`config.mk`:
```
export PLATFORM = ihp-sg13g2
export DESIGN_NAME = tile_accumulator
export DESIGN_NICKNAME = d
export VERILOG_FILES = /design/src/rtl/tile_accumulator.sv
export SDC_FILE = /design/constraint.sdc
export NUM_CORES = 2
export LEC_CHECK = 0
export BUFFER_PORTS_ARGS = -buffer_cell sg13g2_buf_2
export CAP_MARGIN = 30
export CORE_UTILIZATION = 50
export DETAILED_ROUTE_END_ITERATION = 8
export PLACE_DENSITY = 0.72
export RECOVER_POWER = 50
export REMOVE_ABC_BUFFERS = 1
export SLEW_MARGIN = 5
export SYNTH_ARGS = -nofsm -noshare
export SYNTH_HDL_FRONTEND = slang
export SYNTH_SLANG_ARGS = --single-unit
```
`constraint.sdc`:
```
create_clock -name clk -period 18.7 [get_ports clk]
set_clock_uncertainty 0.1 [all_clocks]
set_input_delay 3.74 -clock clk [delete_from_list [all_inputs] [get_ports clk]]
set_output_delay 3.74 -clock clk [all_outputs]
set_load 0.02 [all_outputs]
```
`src/rtl/tile_accumulator.sv`:
```
// tile_accumulator: sums 6x6 partial result tiles across input channels, then drains the
// finished tile one element per cycle to output memory with a linear feature-map address.
module tile_accumulator #(
  parameter int IN_W   = 12,
  parameter int ACC_W  = 20,
  parameter int OUT_W  = 16,
  parameter int IMG_H  = 64,
  parameter int IMG_W  = 64,
  parameter int ADDR_W = 20
) (
  input  logic                        clk,
  input  logic                        reset,
  input  logic [5:0][5:0][IN_W-1:0]   in_tile_i,
  input  logic                        in_valid_i,
  output logic                        in_ready_o,
  input  logic [7:0]                  in_od_i,
  input  logic [8:0]                  in_x_i,
  input  logic [8:0]                  in_y_i,
  input  logic                        in_size_i,
  input  logic                        in_last_i,
  output logic                        wr_valid_o,
  input  logic                        wr_ready_i,
  output logic [ADDR_W-1:0]           wr_addr_o,
  output logic [OUT_W-1:0]            wr_data_o,
  output logic                        busy_o
);

  typedef enum logic {ACCUM, DRAIN} state_t;

  localparam longint ACC_MAX = (longint'(1) <<< (ACC_W-1)) - longint'(1);
  localparam longint ACC_MIN = -(longint'(1) <<< (ACC_W-1));
  localparam longint OUT_MAX = (longint'(1) <<< (OUT_W-1)) - longint'(1);
  localparam longint OUT_MIN = -(longint'(1) <<< (OUT_W-1));

  function automatic logic [ACC_W-1:0] sat_acc(input logic [ACC_W-1:0] a,
                                               input logic [IN_W-1:0]  b);
    longint s;
    s = longint'($signed(a)) + longint'($signed(b));
    if (s > ACC_MAX) s = ACC_MAX;
    else if (s < ACC_MIN) s = ACC_MIN;
    return ACC_W'(s);
  endfunction

  function automatic logic [OUT_W-1:0] sat_out(input logic [ACC_W-1:0] a);
    longint s;
    s = longint'($signed(a));
    if (s > OUT_MAX) s = OUT_MAX;
    else if (s < OUT_MIN) s = OUT_MIN;
    return OUT_W'(s);
  endfunction

  state_t             r_state;
  logic [ACC_W-1:0]   r_buf [6][6];
  logic [7:0]         r_od;
  logic [8:0]         r_x, r_y;
  logic               r_size;
  logic [15:0]        r_cnt;
  logic [2:0]         r_i, r_j;
  logic               r_wr_valid;
  logic [ADDR_W-1:0]  r_addr;
  logic [OUT_W-1:0]   r_data;

  logic [ACC_W-1:0]   w_sum [6][6];
  logic               w_xfer;
  logic [2:0]         w_lim, w_ni, w_nj;
  logic               w_last_el;
  logic [7:0]         w_od;
  logic [8:0]         w_x, w_y;
  logic [9:0]         w_row, w_col;
  logic               w_inb;
  logic [ADDR_W-1:0]  w_addr;
  logic [ACC_W-1:0]   w_elem;
  logic [OUT_W-1:0]   w_data;

  assign in_ready_o = (r_state == ACCUM);
  assign w_xfer     = in_valid_i && in_ready_o;
  assign wr_valid_o = r_wr_valid;
  assign wr_addr_o  = r_addr;
  assign wr_data_o  = r_data;
  assign busy_o     = (r_state == DRAIN) || (r_cnt != '0);

  always_comb begin
    for (int unsigned i = 0; i < 6; i++)
      for (int unsigned j = 0; j < 6; j++)
        w_sum[i][j] = sat_acc(r_buf[i][j], in_tile_i[i][j]);
  end

  // Outputs are registered, so the element to present next is computed one cycle ahead;
  // on the final accepting transfer it comes straight from the new sums and input metadata.
  always_comb begin
    w_lim     = r_size ? 3'd3 : 3'd5;
    w_last_el = (r_i == w_lim) && (r_j == w_lim);
    if (r_state == ACCUM) begin
      w_ni = '0;
      w_nj = '0;
    end else if (r_j == w_lim) begin
      w_ni = r_i + 3'd1;
      w_nj = '0;
    end else begin
      w_ni = r_i;
      w_nj = r_j + 3'd1;
    end
    w_od   = (r_state == ACCUM) ? in_od_i : r_od;
    w_x    = (r_state == ACCUM) ? in_x_i  : r_x;
    w_y    = (r_state == ACCUM) ? in_y_i  : r_y;
    w_row  = 10'(w_x) + 10'(w_ni);
    w_col  = 10'(w_y) + 10'(w_nj);
    w_inb  = (32'(w_row) < 32'(IMG_H)) && (32'(w_col) < 32'(IMG_W));
    w_addr = ADDR_W'(32'(w_od) * 32'(IMG_H) * 32'(IMG_W) + 32'(w_row) * 32'(IMG_W) + 32'(w_col));
    w_elem = (r_state == ACCUM) ? w_sum[w_ni][w_nj] : r_buf[w_ni][w_nj];
    w_data = sat_out(w_elem);
  end

  always_ff @(posedge clk or posedge reset) begin
    if (reset) begin
      r_state <= ACCUM;
      for (int unsigned i = 0; i < 6; i++)
        for (int unsigned j = 0; j < 6; j++)
          r_buf[i][j] <= '0;
      r_od       <= '0;
      r_x        <= '0;
      r_y        <= '0;
      r_size     <= 1'b0;
      r_cnt      <= '0;
      r_i        <= '0;
      r_j        <= '0;
      r_wr_valid <= 1'b0;
      r_addr     <= '0;
      r_data     <= '0;
    end else begin
      case (r_state)
        ACCUM: if (w_xfer) begin
          for (int unsigned i = 0; i < 6; i++)
            for (int unsigned j = 0; j < 6; j++)
              r_buf[i][j] <= w_sum[i][j];
          r_od   <= in_od_i;
          r_x    <= in_x_i;
          r_y    <= in_y_i;
          r_size <= in_size_i;
          r_cnt  <= r_cnt + 16'd1;
          if (in_last_i) begin
            r_state    <= DRAIN;
            r_i        <= '0;
            r_j        <= '0;
            r_wr_valid <= w_inb;
            r_addr     <= w_addr;
            r_data     <= w_data;
          end
        end
        DRAIN: if (!r_wr_valid || wr_ready_i) begin
          if (w_last_el) begin
            r_state <= ACCUM;
            for (int unsigned i = 0; i < 6; i++)
              for (int unsigned j = 0; j < 6; j++)
                r_buf[i][j] <= '0;
            r_cnt      <= '0;
            r_wr_valid <= 1'b0;
          end else begin
            r_i        <= w_ni;
            r_j        <= w_nj;
            r_wr_valid <= w_inb;
            r_addr     <= w_addr;
            r_data     <= w_data;
          end
        end
        default: r_state <= ACCUM;
      endcase
    end
  end

endmodule
```
==> results.json <==
{
  "max-slew-margin-rel_pct": 73.1,
  "grt_max_degree": 17,
  "avgSynthCellArea_um2": 13.1,
  "synth_seq_cells": 807,
  "final-hold-violation-count": 0,
  "grt_overflow_total": 0,
  "num_vias": 73101,
  "totalPowerFinal_uw": 10600,
  "grt_pass1_wl_mm": 507,
  "crit-reg2reg-launch": "r_j[0]",
  "synth_comb_area_leader": "simple AND/OR/NAND/NOR gates",
  "track_usage_pct": 13.6,
  "area_delta_synth_final_pct": 0.103,
  "wl_metal3_mm": 155,
  "die_w_um": 560,
  "fin_cells": 10120,
  "drt_pre_antenna_iters": 5,
  "p_leak_uw": 9.20,
  "place_ws_ns": 11.75,
  "start_util_pct": 50.4,
  "num_rows": 138,
  "yosys_warnings": 1,
  "power.density_nw_per_um2": 76.9,
  "drt_iter0_drc": 6077,
  "whs_ns": 0.174,
  "cpMostUsedCell": "buf_1",
  "insertion_delay_ns": 0.38,
  "wl_per_cell_um": 34.1,
  "worstSetupPathType": "in2reg",
  "required_ns": 18.85,
  "startpoint": "in_valid_i",
  "postCtsSetupRepairBufs": 0,
  "cap_violations": 0,
  "dieArea_um2": 314000,
  "fillers": 15867,
  "antenna_found_initial": 10,
  "path_cells": "buf_1, nand2_1, buf_1, buf_1, buf_1, buf_1, buf_1, buf_1, buf_1, buf_1, buf_1, buf_1, buf_1, buf_1, nand3_1, o21ai_1",
  "finalCritPeriodShare_pct": 35.4,
  "synth_xor_xnor_area_share_pct": 8.07,
  "violations": "fanout limit",
  "design_area_um2": 138000,
  "yosys.cell_types.count": 38,
  "routabilityCongestion": 0.608,
  "grt_setup_unrepaired": "false",
  "portBuffers": 502,
  "cts-buffers-inserted": 118,
  "route.metal4.wl_mm": 27.3,
  "cts_hold_buf": 0,
  "syn_inst": 10555,
  "layout_commonest_cell": "o21ai_1",
  "cp_max_fo": 8,
  "layout_min_cycle_time_ns": 6.62,
  "dp_hpwl_mm": 283,
  "final_max_slew_viol_count": 0,
  "die_height_um": 560,
  "placed_cell_area_um2": 132000,
  "worstMarginPinSlew_ns": 0.676,
  "max-vdd-ir-drop_mv": 1.78,
  "clkSinkCount": 807,
  "slowest_stage": "buf_1",
  "root_buffer": "buf_16",
  "post_cts_resized": 0,
  "dp.cells": 9986,
  "yosys.area_share.simple_pct": 25.1,
  "nets": 10570,
  "setup_viol": 0,
  "drv_fanout": 1,
  "cts_buffer_depth": 3,
  "nWellTaps": 0,
  "cp_num_buf_inv": 13,
  "endpoint_kind": "flop",
  "syn-cell-area_um2": 138000,
  "drtAntennaViolNets": 0,
  "grt_pass1_vias": 67783,
  "crit_family": "buffers and inverters",
  "fmax_mhz": 151,
  "layout-drive-gt1-share_pct": 6.46,
  "cpPeakStageDelay_ns": 0.24,
  "cts.htree.levels": 4,
  "routedLengthmetal2_mm": 161,
  "cts_tree": "done",
  "synth_compound_area_share_pct": 17.3,
  "drc": 0,
  "wl_mm": 345,
  "core_area_um2": 274000,
  "layout_common_cells": "o21ai_1, nand2_1, buf_1, dfrbpq_1, nor2_1",
  "via_per_inst": 7.22,
  "status": "complete, but fails checks",
  "ys_seq_area_share_pct": 28.7,
  "min_from": "r_buf[678]",
  "cts.clk_slew.worst_paths_ns": 0.03,
  "synth-main-ff-cell": "dfrbpq_1",
  "hold_class": "reg2reg",
  "ios": 503,
  "setup_slack_ns": 12.08,
  "arrival_ns": 6.77,
  "synthMuxAreaShare_pct": 7.85,
  "start_kind": "input port"
}
[registers in the layout, indices dropped and copies added, names as in the netlist]
register and cells:
r_y 9, r_buf 720, r_od 8, r_size 1, wr_data_o 16, r_x 9
r_j 3, r_cnt 16, r_state 1, wr_addr_o 20, wr_valid_o 1, r_i 3
[final timing paths]
kind,end,slack [ns],cells after the start
setup / recovery,r_buf[126],12.08,16
hold / removal,r_buf[679],0.17,1
setup reg to reg,wr_data_o[2],13.98,18
hold reg to reg,r_buf[679],0.17,1
max in group asynchronous,wr_addr_o[13],12.67,12
min in group asynchronous,r_buf[273],3.50,2
[stage by stage]
step | setup TNS [ns] | util, %
finish | 0 | 50.4
floorplan | -4048.84 | -
detailed placement | 0 | 48.3
CTS | 0 | 50.5
global placement | 0 | 48.3
global route | 0 | 50.4
[routing by layer]
layer	part of all wire (%)	global-route usage (%)	up-vias
Metal3	45	21.8	3507
Metal1	-	-	35297
Metal2	47	32.1	34196
Metal5	0.28	0.119	-
Metal4	7.9	1.34	101
[cell usage after synthesis (9+ instances only)]
cell	n	share of area (%)
buf_1	1298	6.8
o21ai_1	1060	7.0
nand2_1	1054	5.5
dfrbpq_1	807	29
nor2_1	763	4.0
a21oi_1	743	4.9
xnor2_1	564	5.9
nand3_1	478	3.1
inv_1	383	1.5
buf_2	361	2.4
nor3_1	358	2.4
a22oi_1	263	2.1
and2_1	245	1.6
a21o_1	213	2.0
mux2_1	210	2.8
xor2_1	203	2.1
mux4_1	184	5.1
buf_4	147	1.5
or2_1	147	0.97
nand2b_1	144	0.95
nand4_1	142	1.1
nor2b_1	136	0.89
a221oi_1	126	1.3
nor4_1	107	0.84
nand3b_1	89	0.82
and3_1	70	0.64
or3_1	69	0.64
or4_1	47	0.49
buf_8	42	0.72
and4_1	30	0.32
nor3_2	26	0.31
nor4_2	20	0.32
a21oi_2	9	0.095
[cell type report]
cell class	count	area (µm²)	share of cell area (%)
sequential	807	39500	28.6
timing repair buffer	1279	10100	7.32
inverter	386	2110	1.53
multi-input combinational	7514	80400	58.3
clock buffer	129	5850	4.24
antenna	4	21.8	0.0158
clock inverter	1	5.44	0.00394
[logic make-up after synthesis]
family | count (synthesis)
simple gates | 3939
mux | 394
compound gates | 2414
buf+inv | 2234
xor+xnor | 767
flops | 807
[where the power goes]
part / internal (µW) / switching (µW)
combinational: 2220 / 2690
clock: 1000 / 560
sequential: 3370 / 765
No activity file was read; power rests on OpenSTA's default activity.
